==> src/rtl/client_requester_pkg.sv <==
`default_nettype none
// ============================================================================
// Module   : client_requester_pkg
// Desc     : Shared enums and constants for the arbitration client slice.
// Revision : 1.0 - initial release
// ============================================================================
package client_requester_pkg;

    localparam int c_default_depth = 4;
    localparam int c_job_len_w     = 4;

    typedef enum logic [1:0] {
        SEL_NONE,
        SEL_CLIENT0,
        SEL_CLIENT1,
        SEL_CLIENT2
    } selection;

    typedef enum logic [1:0] {
        CTRL_IDLE,
        CTRL_GRANT,
        CTRL_WAIT_RELEASE
    } controller_state;

    typedef enum logic [1:0] {
        CLIENT_IDLE,
        CLIENT_REQ,
        CLIENT_HOLD,
        CLIENT_RELEASE
    } client_state;

    typedef enum logic [1:0] {
        IDLE,
        REQ,
        HOLD,
        RELEASE
    } requester_state;

    // Saturating decrement: the hold counter stops at zero instead of wrapping.
    function automatic logic [c_job_len_w-1:0] dec_sat(input logic [c_job_len_w-1:0] v);
        return (v == '0) ? '0 : v - 1'b1;
    endfunction

endpackage
`default_nettype wire

==> src/rtl/client_requester_job_fifo.sv <==
`default_nettype none
// ============================================================================
// Module   : job_fifo
// Desc     : DEPTH-entry FIFO of job lengths with occupancy count.
// Revision : 1.0 - initial release
// ============================================================================
module job_fifo #(
    parameter int DEPTH = 4,
    parameter int WIDTH = 4
) (
    input  logic                     clk,
    input  logic                     rst_n,
    input  logic                     push,
    input  logic [WIDTH-1:0]         push_data,
    input  logic                     pop,
    output logic [WIDTH-1:0]         pop_data,
    output logic                     full,
    output logic                     empty,
    output logic [$clog2(DEPTH):0]   count
);

    localparam int c_ptr_w = (DEPTH > 1) ? $clog2(DEPTH) : 1;
    localparam int c_cnt_w = $clog2(DEPTH) + 1;

    logic [WIDTH-1:0]   r_mem [DEPTH];
    logic [c_ptr_w-1:0] r_wr_ptr;
    logic [c_ptr_w-1:0] r_rd_ptr;
    logic [c_cnt_w-1:0] r_count;
    logic               w_push;
    logic               w_pop;

    // Pointers wrap explicitly so non-power-of-two depths stay in range.
    function automatic logic [c_ptr_w-1:0] ptr_inc(input logic [c_ptr_w-1:0] p);
        return (p == c_ptr_w'(DEPTH - 1)) ? '0 : p + 1'b1;
    endfunction

    assign full     = (r_count == c_cnt_w'(DEPTH));
    assign empty    = (r_count == '0);
    assign count    = r_count;
    assign pop_data = r_mem[r_rd_ptr];

    assign w_push = push & ~full;
    assign w_pop  = pop & ~empty;

    always_ff @(posedge clk) begin
        if (!rst_n) begin
            r_wr_ptr <= '0;
            r_rd_ptr <= '0;
            r_count  <= '0;
        end else begin
            if (w_push) begin
                r_wr_ptr <= ptr_inc(r_wr_ptr);
            end
            if (w_pop) begin
                r_rd_ptr <= ptr_inc(r_rd_ptr);
            end
            case ({w_push, w_pop})
                2'b10:   r_count <= r_count + 1'b1;
                2'b01:   r_count <= r_count - 1'b1;
                default: r_count <= r_count;
            endcase
        end
    end

    // Storage carries no reset; entries are only read once written.
    always_ff @(posedge clk) begin
        if (w_push) begin
            r_mem[r_wr_ptr] <= push_data;
        end
    end

endmodule
`default_nettype wire

==> src/rtl/client_requester.sv <==
`default_nettype none
// ============================================================================
// Module   : client_requester
// Desc     : Queues local jobs and runs a four-phase req/ack handshake per job.
// Revision : 1.0 - initial release
// ============================================================================
module client_requester #(
    parameter int DEPTH = client_requester_pkg::c_default_depth
) (
    input  logic                     clk,
    input  logic                     rst_n,
    input  logic                     job_valid,
    input  logic [3:0]               job_len,
    output logic                     job_ready,
    output logic                     req,
    input  logic                     ack,
    output logic                     busy,
    output logic                     done,
    output logic [$clog2(DEPTH):0]   pending
);

    import client_requester_pkg::*;

    requester_state          r_state;
    requester_state          w_state_nxt;
    logic [c_job_len_w-1:0]  r_cnt;
    logic [c_job_len_w-1:0]  w_cnt_nxt;
    logic                    r_req;
    logic                    w_req_nxt;
    logic                    r_busy;
    logic                    w_busy_nxt;
    logic                    r_done;
    logic                    w_done_nxt;
    logic                    r_ack_low;
    logic                    w_ack_ok;
    logic                    w_pop;
    logic                    w_full;
    logic                    w_empty;
    logic [c_job_len_w-1:0]  w_head;

    job_fifo #(
        .DEPTH (DEPTH),
        .WIDTH (c_job_len_w)
    ) u_job_fifo (
        .clk       (clk),
        .rst_n     (rst_n),
        .push      (job_valid),
        .push_data (job_len),
        .pop       (w_pop),
        .pop_data  (w_head),
        .full      (w_full),
        .empty     (w_empty),
        .count     (pending)
    );

    assign job_ready = ~w_full;
    assign req       = r_req;
    assign busy      = r_busy;
    assign done      = r_done;

    // A fresh request needs ack seen low since reset; the current cycle counts.
    assign w_ack_ok = r_ack_low | ~ack;

    always_comb begin
        w_state_nxt = r_state;
        w_cnt_nxt   = r_cnt;
        w_req_nxt   = r_req;
        w_busy_nxt  = r_busy;
        w_done_nxt  = 1'b0;
        w_pop       = 1'b0;
        case (r_state)
            IDLE: begin
                if (!w_empty && w_ack_ok) begin
                    w_pop       = 1'b1;
                    w_cnt_nxt   = w_head;
                    w_req_nxt   = 1'b1;
                    w_state_nxt = REQ;
                end
            end
            REQ: begin
                w_req_nxt = 1'b1;
                if (ack) begin
                    w_busy_nxt  = 1'b1;
                    w_state_nxt = HOLD;
                end
            end
            HOLD: begin
                if (r_cnt == '0) begin
                    w_req_nxt   = 1'b0;
                    w_busy_nxt  = 1'b0;
                    w_state_nxt = RELEASE;
                end else begin
                    w_cnt_nxt = dec_sat(r_cnt);
                end
            end
            RELEASE: begin
                w_req_nxt = 1'b0;
                if (!ack) begin
                    w_done_nxt  = 1'b1;
                    w_state_nxt = IDLE;
                end
            end
            default: begin
                w_req_nxt   = 1'b0;
                w_busy_nxt  = 1'b0;
                w_state_nxt = IDLE;
            end
        endcase
    end

    always_ff @(posedge clk) begin
        if (!rst_n) begin
            r_state   <= IDLE;
            r_cnt     <= '0;
            r_req     <= 1'b0;
            r_busy    <= 1'b0;
            r_done    <= 1'b0;
            r_ack_low <= 1'b0;
        end else begin
            r_state   <= w_state_nxt;
            r_cnt     <= w_cnt_nxt;
            r_req     <= w_req_nxt;
            r_busy    <= w_busy_nxt;
            r_done    <= w_done_nxt;
            r_ack_low <= r_ack_low | ~ack;
        end
    end

endmodule
`default_nettype wire

==> config.mk <==
export PLATFORM = ihp-sg13g2
export DESIGN_NAME = client_requester
export DESIGN_NICKNAME = d
export VERILOG_FILES = /design/src/rtl/client_requester_pkg.sv /design/src/rtl/client_requester_job_fifo.sv /design/src/rtl/client_requester.sv
export SDC_FILE = /design/constraint.sdc
export NUM_CORES = 1
export LEC_CHECK = 0
export BUFFER_PORTS_ARGS = -buffer_cell sg13g2_buf_2
export CAP_MARGIN = 5
export CORE_ASPECT_RATIO = 1.25
export CORE_MARGIN = 24
export CORE_UTILIZATION = 50
export DETAILED_ROUTE_END_ITERATION = 10
export PLACE_DENSITY = 0.71
export SLEW_MARGIN = 40
export SYNTH_ARGS = -nofsm -noshare
export SYNTH_HDL_FRONTEND = slang
export SYNTH_SLANG_ARGS = --single-unit
export TNS_END_PERCENT = 10
==> constraint.sdc <==
create_clock -name clk -period 1.4 [get_ports clk]
set_clock_uncertainty 0.15 [all_clocks]
set_input_delay 0.07 -clock clk [delete_from_list [all_inputs] [get_ports clk]]
set_output_delay 0.07 -clock clk [all_outputs]
set_load 0.05 [all_outputs]
; Word level (Yosys, flattened, before mapping)
; Memory sizes are Yosys's and may differ from the RTL's. A register that Yosys moved wholly into a read port is not among the register bits.
; Cells that the tools add are included.
[totals]
latch_bits = 0
mem_count = 1
mem_bits_rw = 16
reg_bits = 17
word_cells = 70
romBits = 0
[classes]
n_lt_le_gt_ge = 0
muxes = 23
addsub = 5
n_mul = 0
div_mod_pow = 0
reduce_logical = 13
bitwise_logic = 6
n_shift = 0
eq_ne = 13
[mem_list]
columns = name, words, width, rd, rd_clocked_by_memory_dff, write_ports, line
row1 = u_job_fifo.r_mem, 4, 4, 1, 1, 1, client_requester_job_fifo.sv:25  ; logic [WIDTH-1:0] r_mem [DEPTH];
[ops]
columns = cell, count
row1 = $mux 2, 8
row2 = $eq 2x2->1 const B, 5
row3 = $ne 2x2->1 const B, 5
row4 = $mux 1, 8
row5 = $mux 4, 2
row6 = $pmux 2 s4, 1
row7 = $pmux 4 s2, 1
row8 = $pmux 3 s2, 1
row9 = $reduce_and 3->1, 2
row10 = $reduce_bool 2->1, 3
row11 = $add 2x1->2 const B, 2
row12 = $eq 2x1->1 const B, 2
row13 = $logic_not 4->1, 1
row14 = $pmux 1 s4, 1
row15 = $reduce_and 2->1, 2
row16 = $reduce_and 4->1, 1
row17 = $sub 4x1->4 const B, 1
row18 = $add 3x1->3 const B, 1
row19 = $eq 3x3->1 const B, 1
row20 = $logic_not 3->1, 1
row21 = $not 1->1, 3
row22 = $sub 3x1->3 const B, 1
row23 = $and 1x1->1, 2
row24 = $logic_not 2->1, 1
row25 = other kinds (4), 4

; Depth between registers and ports, before layout
; Gate-level depths: netlist (run 1).
[depth]
word_depth = 8
depth_mapped = 6
depth_no_buf = 4

; By module
; Synthesis (run 1) repeated with hierarchy kept, for this count alone.
[hier_totals]
cells_unflattened = 169
hier_area_um2 = 3307.5
[by_module_without_submodules]
columns = mod, area_per_inst_um2, cells_each, n_inst
row1 = job_fifo, 2253.5, 100, 1
row2 = client_requester, 1054.0, 69, 1

; Worst setup path after synthesis (run 1)
; OpenSTA, ideal clock, no wires.
[synth_path]
path_kind = reg2reg
from = register u_job_fifo.r_count[0] (netlist: u_job_fifo.count[0])
to = memory u_job_fifo.r_mem[0][0]
arrival_ns = 1.054
setup_ns = 0.122
setup_slack_ns = 0.074
path_stages_with_launch = 5
path_cell_list = dfrbpq_1 > or2_1 > o21ai_1 > nor3_1 > mux2_1
[synth_via]
elab_chain_len = 5
[synth_rtl]
columns = element, line
row1 = "start, declared", client_requester_job_fifo.sv:28  ; logic [c_cnt_w-1:0] r_count;
row2 = "start signal, assigned", client_requester_job_fifo.sv:58  ; 2'b10: r_count <= r_count + 1'b1;
row3 = "start signal, assigned", client_requester_job_fifo.sv:59  ; 2'b01: r_count <= r_count - 1'b1;
row4 = "start signal, assigned", client_requester_job_fifo.sv:60  ; default: r_count <= r_count;
row5 = $eq 3x3->1, client_requester_job_fifo.sv:37  ; assign full = (r_count == c_cnt_w'(DEPTH));
row6 = $not 1->1, client_requester_job_fifo.sv:42  ; assign w_push = push & ~full;
row7 = $and 1x1->1, client_requester_job_fifo.sv:42
row8 = $mux 1, client_requester_job_fifo.sv:67  ; if (w_push) begin
row9 = $mux 1 (not written as such), client_requester_job_fifo.sv:68  ; r_mem[r_wr_ptr] <= push_data;
row10 = "end, declared", client_requester_job_fifo.sv:25
; Every way passes these cells.

; Worst setup path after layout (run 1)
[layout_path]
from = input port ack
to = register u_job_fifo.r_count[2] (netlist: u_job_fifo.count[2])
[layout_via]
elab_chain_len = 8
[layout_rtl]
columns = element, line
row1 = "start, declared", client_requester.sv:16  ; input logic ack,
row2 = $not 1->1 (*), client_requester.sv:62  ; assign w_ack_ok = r_ack_low | ~ack;
row3 = $or 1x1->1 (*), client_requester.sv:62
row4 = $logic_and 1x1->1 (*), client_requester.sv:73  ; if (!w_empty && w_ack_ok) begin
row5 = $mux 1 (*), client_requester.sv:73
row6 = $mux 1 (*), client_requester.sv:71  ; case (r_state)
row7 = $and 1x1->1 (*), client_requester_job_fifo.sv:43  ; assign w_pop = pop & ~empty;
row8 = $eq 2x1->1 or $eq 2x2->1 (tied branches), client_requester_job_fifo.sv:57  ; case ({w_push, w_pop})
row9 = $pmux 3 s2 or $reduce_bool 2->1 (tied branches), n/a
; Every way passes the cells marked *; elsewhere a longest branch is shown, timed or not.
; A chain may end at the register's enable or synchronous reset.

==> impl_results.md, run 1 <==
* Critical-path top delay cell: dlygate4sd3_1
* Minimum clock period at 1291 ps
* Final Power at 2.589 mW
* Vias in the first global route at 1312
* Final max-slew violation count at 0
* Area Overhead vs Synth at 18.07%
* Min-Delay Path Class: in2reg
* Power Dens Cells at 689.1 nW/um2
* Num ports at 15
* Setup TNS at 0 ps
* Gate Count Post-Synth at 156
* Worst endpoint required time at 1330 ps
* Internal at 2.076 mW
* CP Launch Type: primary input
* Core Area at 5908 um2
* Hold Fails Final Rpt at 0
* CTS Buf Count at 9
* Final wirelength at 4.961 mm
* Tapcells at 0
* Average wire per standard cell at 21.95 um
* Max VDD drop at 4.519 mV
* Max-fanout violation count at 0
* Fillers at 289
* Overall die area at 16370 um2
* Pre-Repair DR Iteration Count at 4
* Post-synth top area share at 0.5388
* WS Path Type: in2reg
* # DRC at 0
* Synthesis Warnings at 1
* Critical path arrival at 1220 ps
* CP dominant cell by count: a21oi_1
* Critical path cell sequence: dlygate4sd3_1 > buf_2 > nand2b_1 > buf_1 > a21oi_1 > a21oi_1 > nor4_1
* Clock Tree Buf Depth at 2
* Status: complete, no violations
* Leading area contributor after synthesis: dfrbpq_1
* Multi-input logic area at 1305 um2
* CP Max Fanout at 7
* Nets@finish at 231
* Slew at the pin closest to its max-slew limit at 353.1 ps
* Antenna-violating nets left at 0
* Largest net degree at the start of global routing at 9
* Overall Global Routing Usage at 0.04633
* Commonest cells after routing, fill and taps aside: 35 x dfrbpq_1, 35 x tiehi, 18 x mux2_1
* H-tree levels at 3
* Area after DPL at 3502 um2
* Slew headroom at 0.8592
* Initial antenna violation count at 0
* Mapped Area at 3182 um2
* Post-synthesis sequential area ratio at 0.5388
* Synth cell types at 32
* Via count at 1293
* Achievable frequency at 0.7747 GHz
* Share of post-route cells with drive strength above 1 at 0.1195
* Row count at 22
* Gpl congestion at 0.4785
* Psw at 0.5133 mW
* Die Ht at 137.2 um
* Vias per cell at 5.721
* RSZ-0062 raised after global routing: false
* Clk Latency, worst-skew pair at 220 ps
* Period utilization at 0.9220
* Switching Fraction at 0.1982
* Core Util, Final at 0.6361
* # clock sinks at 35
* CTS tree: built
* Count of buffers from port buffering at 14
* FF+latch area at 1715 um2
* Root cell of the clock tree: buf_4
* Min Hold Slack at 31.99 ps
* Area contributors post-synth: dfrbpq_1 54%, mux2_1 10%, mux4_1 4.8%
* DRT iter0 DRCs at 78
* Antenna cells at 0
* Combinational fraction of design power at 0.156
* Mean Syn Cell Area at 20.40 um2
* Max-cap viol count at 0
* Setup Viol. Count Final at 0
* Flops & latches, synth at 35
* Remaining global-route overflow at 0
* Die Wd at 119.4 um
* Initial Util at 0.5387
* Leakage power figure at 155.8 nW
* Slowest stage delay, CP at 340 ps
* Final HPWL DP at 3.738 mm
* First-pass GRT wire length at 8.272 mm
* Reg power frac at 0.656
* CP Capture Type: flop
* CTS clk-pin slew, worst paths at 40 ps
* Final Cell Area at 3758 um2
* Clock power share at 0.188
* Post_cts resized at 0
## power by group through the flow
stage	Combinational, mW	Clock (mW)	Sequential [mW]
finish	0.405	0.486	1.70
global route	0.448	0.552	1.71
CTS	0.405	0.499	1.70
detailed placement	0.391	0	1.72
global placement	0.379	0	1.71
floorplan	0.325	0	1.71
## registers in the layout (all words and copies together), names as in the netlist, named ones only
signal               flops
r_ack_low                1
r_cnt                    4
busy                     1
done                     1
u_job_fifo.r_mem        16
u_job_fifo.r_rd_ptr      2
r_state                  2
u_job_fifo.r_wr_ptr      2
u_job_fifo.count         3
req                      1
## layer usage
layer	GRT usage	up-vias	wire length (um)
Metal1	-	689	-
Metal2	0.1221	568	2803
Metal3	0.06768	36	2021
Metal4	0.001113	0	136
Metal5	0	-	0
## final timing paths
path	start	to	slack [ps]	cells past startpoint
max	ack	u_job_fifo.count[2]	110	7
min	job_valid	u_job_fifo.r_wr_ptr[1]	30	4
max reg2reg	u_job_fifo.count[0]	u_job_fifo.r_mem[1][3]	180	4
min reg2reg	u_job_fifo.r_mem[1][2]	u_job_fifo.r_mem[1][2]	170	1
## worst max-delay path, delay by kind of cell
kind	cells	cell delay, ps
compound gates	2	260
buf+inv	3	580
simple gates	2	310
## synthesized netlist by cell type (all sizes together)
library cell / number
nor3: 4
nand2: 8
nor2b: 5
nand3b: 3
and2: 1
or3: 1
a21oi: 13
o21ai: 10
nand2b: 2
nand4: 2
tiehi: 1
mux2: 18
and4: 2
nor2: 10
a22oi: 1
a221oi: 1
nor4: 3
buf: 6
dfrbpq: 35
xnor2: 2
xor2: 2
inv: 8
or2: 4
and3: 5
mux4: 4
nand3: 5
## timing repair
item	in CTS	in global routing
hold buffers	6	0
endpoints found under the hold margin	24	0
setup buffers	0	0
## per-stage QoR
step | cells | setup WS, ps
after floorplan | 190 | 74.43
after global placement | 206 | 232.2
after detailed placement | 206 | 193.9
after CTS | 226 | 139.0
after global routing | 226 | 27.16
final | 226 | 109.2
## layout make-up
type	instances	share of cell area
Sequential cell	35	0.4563
Multi-Input combinational cell	106	0.3472
Timing Repair Buffer	28	0.07533
Tie cell	35	0.06760
Clock buffer	9	0.03477
Inverter	8	0.01159
Clock inverter	5	0.007243
## cells by family after synthesis
family,synth area share
AND/OR/NAND/NOR,0.1659
buffers and inverters,0.04903
AO/OA/AOI/OAI,0.07525
flip-flops,0.5388
multiplexers,0.1505
XOR/XNOR,0.01824
other,0.002281
(Power assumes the default switching activity.)
==> run 2, diff against run 1 <==
==> constraint.sdc (replaced) <==
create_clock -name clk -period 1.5 [get_ports clk]
set_clock_uncertainty 0.15 [all_clocks]
set_input_delay 0.075 -clock clk [delete_from_list [all_inputs] [get_ports clk]]
set_output_delay 0.075 -clock clk [all_outputs]
set_load 0.05 [all_outputs]
==> run 2 against run 1 <==
Wire length fell by 1.1%. Sequential power fell by 7%. Critical endpoint unchanged. Non-clock buffer count did not move. Critical path depth did not move. Largest power group unchanged. Global-route usage fell by 0.22 points. Hold slack barely moved. Via count rose by 0.77%. Highest routed layer is now Metal5.
==> impl_results.md, run 2 (synthesis results as in run 1) <==
* First-pass GRT wire length at 7.862 mm (was 8.272 mm)
* Average wire per standard cell at 21.71 um (was 21.95 um)
* Period utilization at 0.9047
* Finished Layout Cells at 226 (unchanged)
* CTS Buf Count at 9 (unchanged)
* Antenna-violating nets left at 0 (unchanged)
* Final wirelength at 4.907 mm (was 4.961 mm)
* Worst endpoint required time at 1430 ps (was 1330 ps)
* Postcts setup bufs at 0 (unchanged)
* CP Max Fanout at 7 (unchanged)
* DRT iter0 DRCs at 91 (was 78)
* Initial Util at 0.5387 (unchanged)
* Switching Fraction at 0.1960 (was 0.1982)
* Final WS setup at 142.9 ps (was 109.2 ps)
* Psw at 0.4723 mW (was 0.5133 mW)
* Achievable frequency at 0.7369 GHz
* Pre-CTS worst setup slack at 261.5 ps (was 193.9 ps)
* Reg2reg setup slack at 240 ps (was 180 ps)
* Overall die area at 16370 um2 (unchanged)
* CTS clk-pin slew, worst paths at 40 ps (about the same)
* H-tree levels at 3 (unchanged)
* Largest net degree at the start of global routing at 9 (unchanged)
* Dpl cells at 206 (unchanged)
* Slew headroom at 0.8690 (was 0.8592)
* Critical path arrival at 1280 ps (was 1220 ps)
* Setup TNS at 0 ps (unchanged)
* Remaining global-route overflow at 0 (unchanged)
* Die Ht at 137.2 um (unchanged)
* RSZ-0062 raised after global routing: false (unchanged)
* Power Dens Cells at 641.4 nW/um2 (was 689.1 nW/um2)
* Slew at the pin closest to its max-slew limit at 328.4 ps (was 353.1 ps)
* Pre-Repair DR Iteration Count at 4 (unchanged)
* Gpl congestion at 0.4757 (was 0.4785)
* Overall Global Routing Usage at 0.04417 (was 0.04633)
* Leakage power figure at 155.8 nW (unchanged)
* Antenna cells at 0 (unchanged)
* Tapcells at 0 (unchanged)
* Reg power frac at 0.657 (was 0.656)
* Internal at 1.938 mW (was 2.076 mW)
* Min-Delay Path Class: in2reg (unchanged)
* Clock Tree Buf Depth at 2 (unchanged)
* Minimum clock period at 1357 ps
* Final max-slew violation count at 0 (unchanged)
* Vias per cell at 5.765 (was 5.721)
* CP Capture Type: flop (unchanged)
* CTS tree: built (unchanged)
* Vias in the first global route at 1279 (was 1312)
* Clock power share at 0.187 (was 0.188)
* Area Overhead vs Synth at 18.07% (unchanged)
* Worst r2r path cells at 5 (was 4)
* WS Path Type: in2reg (unchanged)
* # clock sinks at 35 (unchanged)
* Die Wd at 119.4 um (unchanged)
* Commonest cells after routing, fill and taps aside: 35 x dfrbpq_1, 35 x tiehi, 18 x mux2_1 (unchanged)
* Nets@finish at 231 (unchanged)
* Fillers at 289 (unchanged)
* Via count at 1303 (was 1293)
* Clk Latency, worst-skew pair at 220 ps (about the same)
* Max-cap viol count at 0 (unchanged)
* Root cell of the clock tree: buf_4 (unchanged)
* Max reg flops at 16 (unchanged)
* Num ports at 15 (unchanged)
* Biggest register: u_job_fifo.r_mem (unchanged)
* Row count at 22 (unchanged)
* FF-to-FF Start: r_state[0] (was u_job_fifo.count[0])
* Core Area at 5908 um2 (unchanged)
* Max-fanout violation count at 0 (unchanged)
* Critical path origin: ack (unchanged)
* Worst setup path end: u_job_fifo.count[2] (unchanged)
* Share of post-route cells with drive strength above 1 at 0.1195 (unchanged)
* Hold Fails Final Rpt at 0 (unchanged)
* Post_cts resized at 0 (unchanged)
* Final Power at 2.410 mW (was 2.589 mW)
* Final HPWL DP at 3.715 mm (was 3.738 mm)
* # DRC at 0 (unchanged)
* Initial antenna violation count at 0 (unchanged)
* Combinational fraction of design power at 0.156 (about the same)
* Worst R2R End: r_cnt[0] (was u_job_fifo.r_mem[1][3])
* Setup Viol. Count Final at 0 (unchanged)
* Status: complete, no violations (unchanged)
* Count of buffers from port buffering at 14 (unchanged)
* Max VDD drop at 3.534 mV (was 4.519 mV)
* CP Launch Type: primary input (unchanged)
## run 2: timing repair
action	4_1_cts	5_1_grt
hold endpoints to repair	24	0
hold buffers	6	0
setup endpoints to repair	0	0
## run 2: power by group through the flow
stage	registers (mW)	clock network (mW)	logic [mW]
2_1_floorplan	1.59	0	0.303
3_3_place_gp	1.59	0	0.353
3_5_place_dp	1.60	0	0.364
4_1_cts	1.59	0.465	0.377
5_1_grt	1.60	0.508	0.414
6_report	1.58	0.450	0.376
## run 2: worst max-delay path, stage by stage
cell,delay [ps]
dlygate4sd3_1,340
buf_2,100
nand2b_1,180
buf_1,150
a21oi_1,160
a21oi_1,110
nor4_1,160
## run 2: stage by stage
step,hold slack (ps),cell area [um2],util
2_1_floorplan,-14.87,3429,-
3_3_place_gp,98.75,3502,0.5928
3_5_place_dp,104.7,3502,0.5928
4_1_cts,17.55,3758,0.6361
5_1_grt,45.70,3758,0.6361
6_report,32.30,3758,0.6361
## run 2: metal layers
layer | up-vias | GRT usage | wire (um)
Metal1 | 691 | - | -
Metal2 | 581 | 0.1191 | 2797
Metal4 | 2 | 0 | 142
Metal3 | 29 | 0.06327 | 1963
Metal5 | - | 0 | 4
## run 2: layout make-up
cell class	instances	area [um2]	area share
Sequential cell	35	1715	0.4563
Multi-Input combinational cell	106	1305	0.3472
Timing Repair Buffer	28	283.0	0.07533
Tie cell	35	254.0	0.06760
Clock buffer	9	130.6	0.03477
Inverter	8	43.55	0.01159
Clock inverter	5	27.22	0.007243
## run 2: worst min path at each step
stage	startpoint	endpoint	cells after the start
final	job_valid	u_job_fifo.r_wr_ptr[1]	4
after detailed placement	ack	done	2
after floorplan	ack	done	1
after CTS	job_valid	u_job_fifo.r_wr_ptr[1]	4
after global routing	job_valid	u_job_fifo.r_wr_ptr[1]	4
after global placement	ack	done	2
==> run 3, diff against run 2 <==
--- a/config.mk
+++ b/config.mk
@@ -7,11 +7,14 @@
 export LEC_CHECK = 0
 export BUFFER_PORTS_ARGS = -buffer_cell sg13g2_buf_2
 export CAP_MARGIN = 5
+export CELL_PAD_IN_SITES_DETAIL_PLACEMENT = 1
+export CELL_PAD_IN_SITES_GLOBAL_PLACEMENT = 2
 export CORE_ASPECT_RATIO = 1.25
 export CORE_MARGIN = 24
-export CORE_UTILIZATION = 50
+export CORE_UTILIZATION = 25
 export DETAILED_ROUTE_END_ITERATION = 10
-export PLACE_DENSITY = 0.71
+export GPL_TIMING_DRIVEN = 1
+export PLACE_DENSITY_LB_ADDON = 0.1
 export SLEW_MARGIN = 40
 export SYNTH_ARGS = -nofsm -noshare
 export SYNTH_HDL_FRONTEND = slang
==> run 3 against run 2 <==
Die area increased by 58%. Flip-flop and latch count unchanged. Cell area decreased by 0.19%. Register-to-register slack hardly changed. Via count is 4.5% lower. Critical endpoint is now u_job_fifo.r_mem[1][2].
==> impl_results.md, run 3 (synthesis results as in run 1) <==
* Period utilization at 0.8399 (was 0.9047)
* Power Dens Cells at 649.0 nW/um2 (was 641.4 nW/um2)
* Num ports at 15 (unchanged)
* First-pass GRT wire length at 9.655 mm (was 7.862 mm)
* Biggest register: u_job_fifo.r_mem (unchanged)
* Initial Util at 0.2610 (was 0.5387)
* Max-cap viol count at 0 (unchanged)
* Reg power frac at 0.651 (was 0.657)
* Wire length on Metal2 at 3.464 mm (was 2.797 mm)
* Count of buffers from port buffering at 14 (unchanged)
* Clk Latency, worst-skew pair at 230 ps (was 220 ps)
* Dpl cells at 205 (was 206)
* Metal3 wire length at 2.305 mm (was 1.963 mm)
* Worst endpoint required time at 1450 ps (was 1430 ps)
* Critical path arrival at 1210 ps (was 1280 ps)
* CP Capture Type: flop (unchanged)
* Min-Delay Endpoint: u_job_fifo.r_wr_ptr[1] (unchanged)
* Min-Delay Path Class: in2reg (unchanged)
* Finished Layout Cells at 225 (was 226)
* Slew at the pin closest to its max-slew limit at 369.4 ps (was 328.4 ps)
* Hold Startpoint: job_valid (unchanged)
* Row count at 32 (was 22)
* Remaining global-route overflow at 0 (unchanged)
* Worst r2r path cells at 4 (was 5)
* Max reg flops at 16 (unchanged)
* Internal at 1.937 mW (was 1.938 mW)
* CTS Buf Count at 9 (unchanged)
* Final max-slew violation count at 0 (unchanged)
* Nets@finish at 230 (was 231)
* Overall die area at 25930 um2 (was 16370 um2)
* WS Path Type: reg2reg (was in2reg)
* Multi-input logic area at 1305 um2 (unchanged)
* Die Wd at 148.9 um (was 119.4 um)
* CP Launch Type: flop (was primary input)
* Vias in the first global route at 1394 (was 1279)
* Top Family by Delay on Critical Path: simple AND/OR/NAND/NOR gates (was buffers and inverters)
* Via count at 1245 (was 1303)
* Average wire per standard cell at 25.96 um (was 21.71 um)
* # clock sinks at 35 (unchanged)
* Initial antenna violation count at 0 (unchanged)
* RSZ-0062 raised after global routing: false (unchanged)
* Tapcells at 0 (unchanged)
* # DRC at 0 (unchanged)
* Gpl congestion at 0.4921 (was 0.4757)
* Overall Global Routing Usage at 0.03452 (was 0.04417)
* H-tree levels at 3 (unchanged)
* WL Metal4 at 70 um (was 142 um)
* Slowest stage delay, CP at 350 ps (was 340 ps)
* Worst R2R End: u_job_fifo.r_mem[1][2] (was r_cnt[0])
* Status: complete, no violations (unchanged)
* Final wirelength at 5.840 mm (was 4.907 mm)
* Core Util, Final at 0.3076 (was 0.6361)
* Max VDD drop at 3.452 mV (was 3.534 mV)
* FF-to-FF Start: u_job_fifo.count[0] (was r_state[0])
* Reg2reg setup slack at 240 ps (about the same)
* Root cell of the clock tree: buf_4 (unchanged)
* Hold Fails Final Rpt at 0 (unchanged)
* Worst path bufs/invs at 0 (was 3)
* Minimum clock period at 1260 ps (was 1357 ps)
* Fillers at 874 (was 289)
* Vias per cell at 5.533 (was 5.765)
* Final HPWL DP at 4.507 mm (was 3.715 mm)
* DRT iter0 DRCs at 53 (was 91)
* Core Area at 12190 um2 (was 5908 um2)
* Area Overhead vs Synth at 17.84% (was 18.07%)
* Achievable frequency at 0.7937 GHz (was 0.7369 GHz)
* CTS tree: built (unchanged)
* Switching Fraction at 0.2040 (was 0.1960)
* Critical-path top delay cell: nand3b_1 (was dlygate4sd3_1)
* FF+latch area at 1715 um2 (unchanged)
* Share of post-route cells with drive strength above 1 at 0.1200 (was 0.1195)
* Clock Tree Buf Depth at 2 (unchanged)
* Post_cts resized at 0 (unchanged)
* CTS clk-pin slew, worst paths at 40 ps (about the same)
* Hold Crit Depth at 4 (unchanged)
* Commonest cells after routing, fill and taps aside: 35 x dfrbpq_1, 35 x tiehi, 18 x mux2_1 (unchanged)
* Combinational fraction of design power at 0.158 (was 0.156)
* CP Max Fanout at 5 (was 7)
* Clock power share at 0.191 (was 0.187)
* Slew headroom at 0.8527 (was 0.8690)
* Max-fanout violation count at 0 (unchanged)
* Largest net degree at the start of global routing at 9 (unchanged)
* Setup Viol. Count Final at 0 (unchanged)
* Leakage power figure at 524.0 nW (was 155.8 nW)
* Antenna-violating nets left at 0 (unchanged)
* Psw at 0.4965 mW (was 0.4723 mW)
* Critical path cell sequence: nor2_1 > a21oi_2 > nand3b_1 > mux2_1 (was dlygate4sd3_1 > buf_2 > nand2b_1 > buf_1 > a21oi_1 > a21oi_1 > nor4_1)
* Antenna cells at 0 (unchanged)
* Pre-Repair DR Iteration Count at 4 (unchanged)
* Die Ht at 174.1 um (was 137.2 um)
* Setup TNS at 0 ps (unchanged)
-- run 3: cell count changes in the layout (fill, tap and decap cells not counted), sizes merged --
cell  before  now
buf       31   30
-- run 3: worst reg2reg max path: stages, from the launching register on --
cell and delay [ps]:
dfrbpq_1 220, nor2_1 80, a21oi_2 120, nand3b_1 350
mux2_1 220
-- run 3: power by group through the flow --
stage / combinational (mW) / sequential [mW] / clock (mW)
2_1_floorplan: 0.303 / 1.59 / 0
3_3_place_gp: 0.370 / 1.60 / 0
3_5_place_dp: 0.379 / 1.60 / 0
4_1_cts: 0.392 / 1.59 / 0.490
5_1_grt: 0.433 / 1.60 / 0.530
6_report: 0.385 / 1.58 / 0.465
-- run 3: cell type report --
| class | instances | area share |
|---|---|---|
| clock buffers | 9 | 0.03483 |
| inverters | 8 | 0.01161 |
| repair buffers | 27 | 0.07354 |
| flip-flops and latches | 35 | 0.4572 |
| clock inverters | 5 | 0.007257 |
| tie cells | 35 | 0.06773 |
| multi-input cells | 106 | 0.3478 |
-- run 3: per-layer routing --
metal / GRT usage / up-vias / share of wire
Metal3: 0.04757 / 20 / 0.39
Metal2: 0.09532 / 537 / 0.59
Metal5: 0 / - / 0
Metal1: - / 688 / -
Metal4: 0 / 0 / 0.012
-- run 3: worst max-delay path by stage --
| stage | startpoint | endpoint | slack [ps] | cells past startpoint |
|---|---|---|---|---|
| floorplan | u_job_fifo.count[0] | u_job_fifo.r_mem[0][0] | 170 | 4 |
| detailed placement | u_job_fifo.count[0] | u_job_fifo.r_mem[1][2] | 230 | 4 |
| finish | u_job_fifo.count[0] | u_job_fifo.r_mem[1][2] | 240 | 4 |
| CTS | u_job_fifo.count[0] | u_job_fifo.r_mem[1][2] | 200 | 4 |
| global route | u_job_fifo.count[0] | u_job_fifo.r_mem[1][2] | 130 | 4 |
| global placement | u_job_fifo.count[0] | u_job_fifo.r_mem[1][0] | 250 | 4 |
-- run 3: timing repair --
item | in CTS | in global routing
endpoints found under the setup margin | 0 | 0
setup buffers | 0 | 0
endpoints found under the hold margin | 22 | 0
hold buffers | 6 | 0
-- run 3: metrics by stage --
step / setup WS, ps / hold slack [ps] / total power, mW / cell area [um2]
2_1_floorplan: 174.4 / -14.87 / 1.896 / 3429
3_3_place_gp: 245.0 / 111.9 / 1.968 / 3495
3_5_place_dp: 231.6 / 111.3 / 1.983 / 3495
4_1_cts: 202.1 / 22.94 / 2.469 / 3750
5_1_grt: 126.1 / 58.11 / 2.566 / 3750
6_report: 240.2 / 39.40 / 2.434 / 3750
